**src/rtl/game_io_pkg.sv**
```systemverilog
// Shared definitions for the game's board I/O: button index map, channel count
// and the per-channel debounce FSM encoding.
package game_io_pkg;

    localparam int unsigned N_BTN     = 4;
    localparam int unsigned BTN_LEFT  = 0;
    localparam int unsigned BTN_RIGHT = 1;
    localparam int unsigned BTN_JUMP  = 2;
    localparam int unsigned BTN_START = 3;

    // Left/right are the only channels that auto-repeat by default.
    localparam logic [N_BTN-1:0] REPEAT_MASK_DFLT =
        N_BTN'((1 << BTN_LEFT) | (1 << BTN_RIGHT));

    typedef enum logic [1:0] {
        StIdle  = 2'd0,
        StArmHi = 2'd1,
        StHeld  = 2'd2,
        StArmLo = 2'd3
    } btn_state_e;

    // Bits needed to hold 0..n-1, never less than one.
    function automatic int unsigned cnt_width(input int unsigned n);
        return (n > 1) ? $clog2(n) : 1;
    endfunction

endpackage

```
**src/rtl/btn_debounce_ch.sv**
```systemverilog
// One button channel: 2-flop synchroniser, tick-based debounce FSM and an
// optional auto-repeat generator while the button is held.
module btn_debounce_ch
    import game_io_pkg::*;
#(
    parameter int unsigned DEB_TICKS    = 20,
    parameter int unsigned REPEAT_DELAY = 400,
    parameter int unsigned REPEAT_RATE  = 100,
    parameter bit          REPEAT_EN    = 1'b0
) (
    input  logic i_clk,
    input  logic i_rst_n,
    input  logic i_btn_raw,
    input  logic i_tick,
    input  logic i_enable,
    output logic o_level,
    output logic o_press,
    output logic o_release,
    output logic o_repeat
);

    localparam int unsigned     DebW      = cnt_width(DEB_TICKS);
    localparam int unsigned     RepW      = cnt_width(REPEAT_DELAY);
    localparam logic [DebW-1:0] DebLast   = DebW'(DEB_TICKS - 1);
    localparam logic [RepW-1:0] RepLast   = RepW'(REPEAT_DELAY - 1);
    localparam logic [RepW-1:0] RepReload = RepW'(REPEAT_DELAY - REPEAT_RATE);

    logic            r_sync1, r_sync2;
    btn_state_e      r_state, w_state_d;
    logic [DebW-1:0] r_deb_cnt, w_deb_cnt_d;
    logic [RepW-1:0] r_rep_cnt, w_rep_cnt_d;
    logic            r_level, r_press, r_release, r_repeat;
    logic            w_level_d, w_press_d, w_release_d, w_repeat_d;

    always_ff @(posedge i_clk or negedge i_rst_n) begin
        if (!i_rst_n) begin
            r_sync1 <= 1'b0;
            r_sync2 <= 1'b0;
        end else begin
            r_sync1 <= i_btn_raw;
            r_sync2 <= r_sync1;
        end
    end

    always_comb begin
        w_state_d   = r_state;
        w_deb_cnt_d = r_deb_cnt;
        w_rep_cnt_d = r_rep_cnt;
        w_level_d   = r_level;
        w_press_d   = 1'b0;
        w_release_d = 1'b0;
        w_repeat_d  = 1'b0;
        unique case (r_state)
            StIdle: begin
                w_deb_cnt_d = '0;
                w_rep_cnt_d = '0;
                if (r_sync2) w_state_d = StArmHi;
            end
            StArmHi: begin
                if (!r_sync2) begin
                    w_state_d   = StIdle;
                    w_deb_cnt_d = '0;
                end else if (i_tick) begin
                    if (r_deb_cnt == DebLast) begin
                        w_state_d   = StHeld;
                        w_deb_cnt_d = '0;
                        w_rep_cnt_d = '0;
                        w_level_d   = 1'b1;
                        w_press_d   = i_enable;
                    end else begin
                        w_deb_cnt_d = r_deb_cnt + 1'b1;
                    end
                end
            end
            StHeld: begin
                w_deb_cnt_d = '0;
                if (!r_sync2) begin
                    w_state_d = StArmLo;
                end else if (REPEAT_EN && i_tick) begin
                    // After the first repeat, reload so the next one lands REPEAT_RATE ticks on.
                    if (r_rep_cnt == RepLast) begin
                        w_rep_cnt_d = RepReload;
                        w_repeat_d  = i_enable;
                    end else begin
                        w_rep_cnt_d = r_rep_cnt + 1'b1;
                    end
                end
            end
            StArmLo: begin
                if (r_sync2) begin
                    w_state_d   = StHeld;
                    w_deb_cnt_d = '0;
                end else if (i_tick) begin
                    if (r_deb_cnt == DebLast) begin
                        w_state_d   = StIdle;
                        w_deb_cnt_d = '0;
                        w_rep_cnt_d = '0;
                        w_level_d   = 1'b0;
                        w_release_d = i_enable;
                    end else begin
                        w_deb_cnt_d = r_deb_cnt + 1'b1;
                    end
                end
            end
            default: w_state_d = StIdle;
        endcase
    end

    always_ff @(posedge i_clk or negedge i_rst_n) begin
        if (!i_rst_n) begin
            r_state   <= StIdle;
            r_deb_cnt <= '0;
            r_rep_cnt <= '0;
            r_level   <= 1'b0;
            r_press   <= 1'b0;
            r_release <= 1'b0;
            r_repeat  <= 1'b0;
        end else begin
            r_state   <= w_state_d;
            r_deb_cnt <= w_deb_cnt_d;
            r_rep_cnt <= w_rep_cnt_d;
            r_level   <= w_level_d;
            r_press   <= w_press_d;
            r_release <= w_release_d;
            r_repeat  <= w_repeat_d;
        end
    end

    assign o_level   = r_level;
    assign o_press   = r_press;
    assign o_release = r_release;
    assign o_repeat  = r_repeat;

endmodule

```
**src/rtl/btn_input_ctrl.sv**
```systemverilog
// Player-input front end: shared sample-tick divider feeding one debounce
// channel per button.
module btn_input_ctrl
    import game_io_pkg::*;
#(
    parameter int unsigned       TICK_DIV     = 25000,
    parameter int unsigned       DEB_TICKS    = 20,
    parameter logic [N_BTN-1:0]  REPEAT_MASK  = REPEAT_MASK_DFLT,
    parameter int unsigned       REPEAT_DELAY = 400,
    parameter int unsigned       REPEAT_RATE  = 100
) (
    input  logic             clk_25mhz,
    input  logic             rst_n,
    input  logic [N_BTN-1:0] btn_raw,
    input  logic             enable,
    output logic [N_BTN-1:0] btn_level,
    output logic [N_BTN-1:0] btn_press,
    output logic [N_BTN-1:0] btn_release,
    output logic [N_BTN-1:0] btn_repeat
);

    localparam int unsigned      TickW    = cnt_width(TICK_DIV);
    localparam logic [TickW-1:0] TickLast = TickW'(TICK_DIV - 1);

    logic [TickW-1:0] r_tick_cnt;
    logic             r_tick;

    // Tick is registered so it fires on the wrap, not in the first cycle after reset.
    always_ff @(posedge clk_25mhz or negedge rst_n) begin
        if (!rst_n) begin
            r_tick_cnt <= '0;
            r_tick     <= 1'b0;
        end else begin
            r_tick     <= (r_tick_cnt == TickLast);
            r_tick_cnt <= (r_tick_cnt == TickLast) ? '0 : r_tick_cnt + 1'b1;
        end
    end

    for (genvar g = 0; g < N_BTN; g++) begin : g_ch
        btn_debounce_ch #(
            .DEB_TICKS    (DEB_TICKS),
            .REPEAT_DELAY (REPEAT_DELAY),
            .REPEAT_RATE  (REPEAT_RATE),
            .REPEAT_EN    (REPEAT_MASK[g])
        ) u_ch (
            .i_clk     (clk_25mhz),
            .i_rst_n   (rst_n),
            .i_btn_raw (btn_raw[g]),
            .i_tick    (r_tick),
            .i_enable  (enable),
            .o_level   (btn_level[g]),
            .o_press   (btn_press[g]),
            .o_release (btn_release[g]),
            .o_repeat  (btn_repeat[g])
        );
    end

endmodule

```
**config.mk**
```make
export PLATFORM = ihp-sg13g2
export DESIGN_NAME = btn_input_ctrl
export DESIGN_NICKNAME = d
export VERILOG_FILES = /design/src/rtl/game_io_pkg.sv /design/src/rtl/btn_debounce_ch.sv /design/src/rtl/btn_input_ctrl.sv
export SDC_FILE = /design/constraint.sdc
export NUM_CORES = 1
export LEC_CHECK = 0
export BUFFER_PORTS_ARGS = -buffer_cell sg13g2_buf_2
export CAP_MARGIN = 40
export CORE_UTILIZATION = 45
export DETAILED_ROUTE_END_ITERATION = 10
export HOLD_SLACK_MARGIN = 0.15
export PLACE_DENSITY = 0.63
export SYNTH_ARGS = -nofsm -noshare
export SYNTH_HDL_FRONTEND = slang
export SYNTH_SLANG_ARGS = --single-unit
```
**constraint.sdc**
```tcl
create_clock -name clk_25mhz -period 1.5 [get_ports clk_25mhz]
set_input_delay 0.3 -clock clk_25mhz [delete_from_list [all_inputs] [get_ports clk_25mhz]]
set_output_delay 0.3 -clock clk_25mhz [all_outputs]
set_load 0.01 [all_outputs]
```
==> results.yml, run 1 <==
status:
  status: "complete, but fails checks"
  violations: "fanout limit"
sta:
  hold_viol_final: 0
  finalCriticalPeriod_ps: 1310
  worst_slack_ps: 186
  fmax_mhz: 761
  fanout_violations: 1
  skew_ps: 3.01
  maxSlewViolCount: 0
  tightest_slew_ps: 404
  relSlewSlack_pct: 83.9
  fin_crit_sh_pct: 87.6
  fin_setup_tns_ps: 0
  rsz0062_at_grt: "no"
  finalSetupViolCount: 0
synth:
  synth_area_mm2: 0.00719
  netlist_instances: 414
  yosys_warnings: 1
  ys_types: 33
  ys_seq_area_share_pct: 57.3
  synth_seq_cells: 84
  syn_area_per_cell_um2: 17.4
clock_network:
  insertion_delay_ps: 330
  cts.sinks: 84
  cts.path.max_buffers: 2
  cts_tree: "done"
  htreeDepth: 4
  clkTransAtPathRegs_ps: 30
  cts_setup_buffers: 0
  ctsRootBufferMaster: "buf_4"
  cts_buffers: 17
power_and_ir_drop:
  ir_drop_mv: 6.53
  combPwrFrac_pct: 1.8
  switchingPower_uw: 641
  total_leakage_power_nw: 523
  power_mw: 4.52
  switching_share_pct: 14.2
  p_clk_share_pct: 31.1
  pwr-share-seq_pct: 67.1
  internal_power_mw: 3.87
  pwr_density_cell_mw_per_mm2: 571
cells_and_area:
  fillerInstances: 890
  multiInputGateArea_mm2: 0.00275
  final_nets: 468
  n_antenna_cell: 0
  final_common_cell: "dfrbpq_1"
  drive_gt1_share_pct: 9.55
  layout_common_cells: "dfrbpq_1 (84), nand2_1 (39), o21ai_1 (37), inv_1 (37), nor2_1 (36)"
  syn_to_final_growth_pct: 10.1
  stdcell_area_mm2: 0.00791
  final-seq-area_mm2: 0.00412
setup_path:
  cp.required_ps: 1690
  crit_fanout: 6
  critPathKind: "flip-flop to flip-flop"
  critPathLaunchType: "flip-flop"
  arrival_ps: 1510
  endpoint_kind: "flip-flop"
detailed_routing:
  route.detailed.drc: 0
  antenna_left: 0
  wirelength_mm: 9.82
  wl_per_cell_um: 20.9
  drtPass1Iterations: 5
  drtIter0Drc: 152
  vias: 2909
  wl_metal2_mm: 5.50
  viasPerCell: 6.18
  dr_wl_metal3_mm: 4.15
  wl_metal4_um: 175
grt:
  grt_pass1_wl_mm: 17.0
  antenna_found_initial: 0
  track_usage_pct: 5.53
  first_global_vias: 2919
  gr-total-overflow: 0
  grt_max_degree: 17
die:
  row_count: 33
  initial_core_util_pct: 45.8
  design.portCount: 23
  die_h_um: 161
  die_w_um: 161
  n_tap_cell: 0
  fp.dieArea_mm2: 0.0260
  core_area_mm2: 0.0157
worst_hold_path:
  hp-class: "flip-flop to flip-flop"
placement:
  place.gp.congestion: 0.454
  place_area_mm2: 0.00738
  dp_slack_ps: 176
  dp_hpwl_mm: 7.18
  port_buffers: 20
job:
  maxCapViolCount: 0
timing repair:
action | CTS | global route
hold buffers | 4 | 0
endpoints found under the setup margin | 0 | 1
resized for setup | 0 | 1
hold endpoints to repair | 4 | 0
state kept, by name (all words and copies together), names as in the netlist:
| register | count |
|---|---|
| g_ch.u_ch.r_deb_cnt | 20 |
| g_ch.u_ch.r_rep_cnt | 18 |
| r_tick_cnt | 15 |
| g_ch.u_ch.r_state | 8 |
| g_ch.u_ch.o_level | 4 |
| g_ch.u_ch.o_press | 4 |
| g_ch.u_ch.o_release | 4 |
| g_ch.u_ch.r_sync1 | 4 |
| g_ch.u_ch.r_sync2 | 4 |
| g_ch.u_ch.o_repeat | 2 |
| r_tick | 1 |
final timing paths:
path                                      start                        end  slack [ps]  cells after the start
max                                      r_tick  g_ch[0].u_ch.r_rep_cnt[8]         190                      5
min                        g_ch[3].u_ch.r_sync1       g_ch[3].u_ch.r_sync2         190                      0
max reg2reg                              r_tick  g_ch[0].u_ch.r_rep_cnt[8]         190                      5
min reg2reg                g_ch[3].u_ch.r_sync1       g_ch[3].u_ch.r_sync2         190                      0
max in group asynchronous                 rst_n    g_ch[3].u_ch.r_state[1]         840                      3
min in group asynchronous                 rst_n    g_ch[0].u_ch.r_state[1]         320                      2
power groups by stage:
| stage | logic [mW] | registers [mW] | clock network (mW) |
|---|---|---|---|
| 2_1_floorplan | 0.0288 | 3.06 | 0 |
| 6_report | 0.0829 | 3.03 | 1.40 |
| 5_1_grt | 0.0944 | 3.03 | 1.53 |
| 3_5_place_dp | 0.0778 | 3.06 | 0 |
| 4_1_cts | 0.0844 | 3.03 | 1.44 |
| 3_3_place_gp | 0.0773 | 3.06 | 0 |
critical path, cell delays in order, from the launching register on:
cell and delay, ps:
dfrbpq_1 240, nand3_1 220, or3_1 210, a221oi_1 270, a21o_1 170, a21oi_1 60
cells in the mapped netlist (all sizes together):
library cell / count / area (µm²)
a21o: 4 / 50.8
nor3: 21 / 198
o21ai: 37 / 336
mux2: 1 / 18.1
nand3: 17 / 154
buf: 24 / 194
xor2: 16 / 232
and4: 5 / 72.6
or3: 4 / 50.8
xnor2: 16 / 232
and3: 3 / 38.1
nand4: 9 / 98.0
tielo: 1 / 7.26
dfrbpq: 84 / 4120
a21oi: 23 / 214
nand2: 39 / 283
inv: 25 / 136
or2: 5 / 47.2
nand3b: 2 / 25.4
a221oi: 2 / 29.0
nor4: 7 / 87.1
nor2: 37 / 272
and2: 11 / 99.8
nor2b: 10 / 90.7
nand2b: 8 / 72.6
a22oi: 3 / 32.5
logic make-up (layout without fill, tap and decap cells):
family | Yosys count | after routing | synth area share, %
and+or+nand+nor | 178 | 178 | 22.1
DFF | 84 | 84 | 57.3
AOI/OAI and AO/OA | 69 | 69 | 9.21
buffers and inverters | 49 | 105 | 4.59
xor gates and xnor gates | 32 | 32 | 6.46
other | 1 | 2 | 0.101
muxes | 1 | 1 | 0.252
through the flow:
stage          std cells  utilization (%)  hold slack, ps
2_1_floorplan        415                -             184
6_report             471             50.5             194
4_1_cts              471             50.4             190
3_3_place_gp         438             47.1             185
3_5_place_dp         438             47.1             184
5_1_grt              471             50.5             186
cell type report:
cell class                 count  area share, %
inverter                      25           1.72
timing repair buffer          51           5.64
tie                            2          0.183
clock inverter                12          0.825
clock buffer                  17           4.95
multi-input combinational    280           34.7
sequential                    84           52.0
per-layer routing:
layer	share of wire [%]	global-route usage, %	vias to the layer above
Metal4	1.8	0	0
Metal1	-	-	1565
Metal5	0	0	-
Metal2	56	14.3	1301
Metal3	42	8.49	43
No activity file was read; power rests on OpenSTA's default activity.
==> run 2: changes to the inputs <==
SLEW_MARGIN = 40   (was not set)
clock period = 1.3 ns   (was 1.5 ns; I/O delays follow)
==> run 2 against run 1 <==
  * The flow still finishes with violations (fanout limit)
  * Global-route usage increased by 0.065 points
  * Wire length increased by 2.2%
  * Sequential cell count unchanged
  * Combinational power increased by 27%
==> results.yml, run 2 (same netlist as run 1, synthesis figures left out) <==
placement:
  dp.cells: 452
  dp_hpwl_mm: 7.33
  port_buffers: 20
  place.gp.congestion: 0.454
cells_and_area:
  final_nets: 486
  layout.cells.non_filler: 489
  largest_register_ffs: 20
  layout_common_cells: "dfrbpq_1 (84), nand2_1 (39), o21ai_1 (37), inv_1 (37), buf_1 (37)"
  n_antenna_cell: 0
  drive_gt1_share_pct: 10.2
  fillerInstances: 903
  top_register: "g_ch.u_ch.r_deb_cnt"
  syn_to_final_growth_pct: 12.3
  finish.utilization_pct: 51.5
  largestRegisters: "g_ch.u_ch.r_deb_cnt: 20 flops, g_ch.u_ch.r_rep_cnt: 18 flops, r_tick_cnt: 15 flops"
  final_common_cell: "dfrbpq_1"
die:
  initial_core_util_pct: 45.8
  n_tap_cell: 0
  row_count: 33
  core_area_mm2: 0.0157
  die_h_um: 161
  die_w_um: 161
  fp.dieArea_mm2: 0.0260
  design.portCount: 23
setup_path:
  critPathLaunchType: "flip-flop"
  endpoint_kind: "flip-flop"
  crit_path_top_delay_cell: "a221oi_1"
  critPathKind: "flip-flop to flip-flop"
  arrival_ps: 1410
  cp.required_ps: 1500
  crit_chain: "nand3_1 > or3_1 > a221oi_1 > a21o_1 > a21oi_1"
  crit_fanout: 4
  critPathMaxStageDelay_ps: 300
sta:
  finalSetupViolCount: 0
  fmax_mhz: 826
  rsz0062_at_grt: "no"
  tightest_slew_ps: 348
  hold_viol_final: 0
  maxSlewViolCount: 0
  fin_setup_tns_ps: 0
  fanout_violations: 1
  finalCriticalPeriod_ps: 1210
  fin_crit_sh_pct: 93.1
  skew_ps: 8.92
  relSlewSlack_pct: 86.1
grt:
  gr-total-overflow: 0
  first_global_vias: 2938
  grt_max_degree: 17
  grt_pass1_wl_mm: 17.2
  antenna_found_initial: 0
  track_usage_pct: 5.60
power_and_ir_drop:
  internal_power_mw: 4.48
  total_leakage_power_nw: 511
  switchingPower_uw: 746
  switching_share_pct: 14.3
  combPwrFrac_pct: 2.0
  pwr_density_cell_mw_per_mm2: 647
  ir_drop_mv: 11.5
  power_mw: 5.22
  p_clk_share_pct: 31.1
  pwr-share-seq_pct: 66.9
detailed_routing:
  drtIter0Drc: 89
  wl_per_cell_um: 20.5
  route.detailed.drc: 0
  wl_metal4_um: 115
  dr_wl_metal3_mm: 4.28
  antenna_left: 0
  wl_metal2_mm: 5.63
  viasPerCell: 5.94
  vias: 2907
  drtPass1Iterations: 4
  wirelength_mm: 10.0
clock_network:
  cts.sinks: 84
  cts_buffers: 17
  clkTransAtPathRegs_ps: 30
  htreeDepth: 4
  cts_tree: "done"
  ctsRootBufferMaster: "buf_4"
  insertion_delay_ps: 340
  cts.path.max_buffers: 2
status:
  violations: "fanout limit"
  status: "complete, but fails checks"
worst_hold_path:
  hp-class: "input port to flip-flop"
job:
  maxCapViolCount: 0
## run 2: through the flow
stage | worst slack, ps | area [µm²] | hold slack, ps
2_1_floorplan | 130 | 7190 | 184
3_3_place_gp | 106 | 7500 | 185
3_5_place_dp | 60.0 | 7500 | 186
4_1_cts | 65.0 | 8040 | 158
5_1_grt | 11.6 | 8070 | 154
6_report | 89.9 | 8070 | 163
## run 2: per-layer routing
metal   GRT usage [%]  vias up  part of all wire (%)
Metal3           8.62       31                    43
Metal4              0        3                   1.1
Metal2           14.4     1276                    56
Metal5              0        -                  0.20
Metal1              -     1597                     -
## run 2: worst paths after layout
path | cells past startpoint | endpoint | start | slack, ps
max | 5 | g_ch[0].u_ch.r_rep_cnt[8] | g_ch[0].u_ch.r_deb_cnt[0] | 90
min | 2 | g_ch[0].u_ch.o_repeat | enable | 160
max reg2reg | 5 | g_ch[0].u_ch.r_rep_cnt[8] | g_ch[0].u_ch.r_deb_cnt[0] | 90
min reg2reg | 0 | g_ch[3].u_ch.r_sync2 | g_ch[3].u_ch.r_sync1 | 190
max in group asynchronous | 4 | g_ch[2].u_ch.r_sync2 | rst_n | 350
min in group asynchronous | 2 | g_ch[1].u_ch.r_rep_cnt[5] | rst_n | 510
## run 2: layout make-up
type                       instances  area (µm²)  share of cell area [%]
clock buffer                      17         392                    4.86
clock inverter                    12        65.3                   0.809
inverter                          25         136                    1.69
multi-input combinational        280        2740                    33.9
sequential                        84        4120                    51.0
tie                                2        14.5                   0.180
timing repair buffer              69         610                    7.55
## run 2: power by group through the flow
stage,clock network (mW),registers [mW],logic (mW)
finish,1.62,3.50,0.105
global placement,0,3.53,0.0950
CTS,1.68,3.49,0.106
floorplan,0,3.53,0.0332
global route,1.78,3.49,0.118
detailed placement,0,3.53,0.0964
## run 2: timing repair
action | CTS | global route
hold buffers | 5 | 0
hold endpoints to repair | 6 | 0
setup buffers | 0 | 3
gates resized for setup | 0 | 3
endpoints found under the setup margin | 0 | 12
## run 2: critical path, delay by kind of cell (launching register included)
family             cells  cell delay [ps]
AOI/OAI and AO/OA      3              530
DFF                    1              210
and+or+nand+nor        2              330
==> run 3: changes to the inputs <==
CORE_UTILIZATION = 55   (was 45)
PLACE_DENSITY = 0.75   (was 0.63)
==> run 3 against run 2 <==
  * The run still ends with fanout limit unresolved
  * Register-to-register slack about the same
  * Clock skew shrank 4.6 ps
  * Wire length grew 1.1%
  * Core utilization increased by 13 points
  * Fmax decreased by 0.38%
  * Sequential power about the same
  * Cell count down 0.41%
  * Hold slack improved by 31 ps
  * Cell area is 0.18% higher
  * Clock power barely moved
  * Combinational power about the same
  * Sequential share of layout area decreased by 0.091 points
  * Largest power group unchanged
  * Highest routed layer is now Metal4
==> results.yml, run 3 (same netlist as run 1, synthesis figures left out) <==
die:
  n_tap_cell: 0
  core_area_mm2: 0.0125
  row_count: 29
  design.portCount: 23
  fp.dieArea_mm2: 0.0223
  die_h_um: 149
  die_w_um: 149
  initial_core_util_pct: 57.6
detailed_routing:
  routed.top_layer: "Metal4"
  wl_per_cell_um: 20.8
  antenna_left: 0
  dr_wl_metal3_mm: 4.18
  drtPass1Iterations: 4
  drtIter0Drc: 232
  wl_metal2_mm: 5.69
  wl_metal4_um: 275
  viasPerCell: 6.10
  route.detailed.drc: 0
  wirelength_mm: 10.2
  vias: 2970
cells_and_area:
  final-seq-area_mm2: 0.00412
  fillerInstances: 610
  top_register: "g_ch.u_ch.r_deb_cnt"
  layout.cells.non_filler: 487
  final_common_cell: "dfrbpq_1"
  drive_gt1_share_pct: 10.9
  multiInputGateArea_mm2: 0.00277
  finish.utilization_pct: 64.8
  n_antenna_cell: 0
  syn_to_final_growth_pct: 12.5
  largest_register_ffs: 20
  stdcell_area_mm2: 0.00809
  largestRegisters: "g_ch.u_ch.r_deb_cnt: 20 flops, g_ch.u_ch.r_rep_cnt: 18 flops, r_tick_cnt: 15 flops"
  layout_common_cells: "dfrbpq_1 (84), nand2_1 (39), o21ai_1 (37), inv_1 (37), nor2_1 (36)"
  final_nets: 484
setup_path:
  arrival_ps: 1420
  critPathLaunchType: "flip-flop"
  timing.reg2reg.setup_slack_ps: 90
  r2r_cells: 7
  rr_startpoint: "r_tick"
  cp.required_ps: 1500
  crit_fanout: 7
  critPathKind: "flip-flop to flip-flop"
  crit_start: "r_tick"
  reg2reg_to: "g_ch[1].u_ch.r_rep_cnt[6]"
  endpoint_kind: "flip-flop"
clock_network:
  htreeDepth: 4
  cts.path.max_buffers: 2
  clkTransAtPathRegs_ps: 30
  insertion_delay_ps: 330
  ctsRootBufferMaster: "buf_4"
  cts_tree: "done"
  cts.sinks: 84
  cts_buffers: 17
power_and_ir_drop:
  internal_power_mw: 4.48
  switching_share_pct: 14.1
  combPwrFrac_pct: 2.0
  ir_drop_mv: 4.78
  pwr_density_cell_mw_per_mm2: 644
  power_mw: 5.21
  pwr-share-seq_pct: 67.1
  p_clk_share_pct: 31.0
  switchingPower_uw: 734
  total_leakage_power_nw: 317
worst_hold_path:
  hp-class: "flip-flop to flip-flop"
  holdPathEnd: "g_ch[1].u_ch.r_sync2"
  whs_path_depth: 0
  hp-start: "g_ch[1].u_ch.r_sync1"
sta:
  finalCriticalPeriod_ps: 1210
  hold_viol_final: 0
  worst_slack_ps: 85.4
  maxSlewViolCount: 0
  fmax_mhz: 823
  fin_crit_sh_pct: 93.4
  relSlewSlack_pct: 87.5
  holdWs_ps: 194
  tightest_slew_ps: 313
  rsz0062_at_grt: "yes"
  fanout_violations: 1
  finalSetupViolCount: 0
  fin_setup_tns_ps: 0
  skew_ps: 4.28
grt:
  antenna_found_initial: 0
  gr-total-overflow: 0
  grt_pass1_wl_mm: 17.2
  grt_max_degree: 17
  first_global_vias: 2990
  track_usage_pct: 6.67
placement:
  place.gp.congestion: 0.471
  dp_slack_ps: -7.95
  dp.cells: 448
  place_area_mm2: 0.00746
  dp_hpwl_mm: 7.36
  port_buffers: 20
status:
  violations: "fanout limit"
  status: "complete, but fails checks"
job:
  maxCapViolCount: 0
[run 3: changes by cell type in the layout (fill, tap and decap cells not counted), sizes merged]
cell	change
buf	-3
dlygate4sd3	+1
[run 3: critical path, stage by stage, from the launching register on]
cell,delay (ps)
dfrbpq_1,240
nand3_1,110
buf_4,100
nor3_2,180
a21oi_2,100
buf_1,150
o21ai_1,120
a221oi_1,80
[run 3: metal layers]
layer,vias to the layer above,global-route usage [%]
Metal1,1588,-
Metal2,1325,17.9
Metal3,57,9.73
Metal4,0,0
Metal5,-,0
[run 3: timing repair]
action | CTS | global route
hold buffers | 5 | 1
cloned | 0 | 0
setup buffers | 0 | 4
gates resized for setup | 2 | 2
endpoints found under the hold margin | 5 | 3
setup endpoints to repair | 2 | 21
pin swaps | 0 | 3
[run 3: layout make-up]
| cell class | instances | share of cell area [%] |
|---|---|---|
| timing repair buffer | 67 | 7.36 |
| inverter | 25 | 1.68 |
| tie | 2 | 0.179 |
| multi-input combinational | 280 | 34.2 |
| sequential | 84 | 50.9 |
| clock inverter | 12 | 0.808 |
| clock buffer | 17 | 4.85 |
[run 3: how the worst max path moves through the flow]
stage / end / cells past startpoint / slack (ps)
finish: g_ch[1].u_ch.r_rep_cnt[6] / 7 / 90
global route: g_ch[0].u_ch.r_rep_cnt[7] / 5 / -6
CTS: g_ch[1].u_ch.r_rep_cnt[6] / 6 / 30
detailed placement: g_ch[1].u_ch.r_rep_cnt[5] / 5 / -8
global placement: g_ch[0].u_ch.r_rep_cnt[8] / 5 / 110
floorplan: r_tick_cnt[14] / 5 / 130
[run 3: power by group through the flow]
stage	registers, mW	clock network, mW	logic, mW
floorplan	3.53	0	0.0332
global placement	3.53	0	0.0911
detailed placement	3.53	0	0.0933
CTS	3.49	1.66	0.103
global route	3.49	1.77	0.116
finish	3.49	1.61	0.103
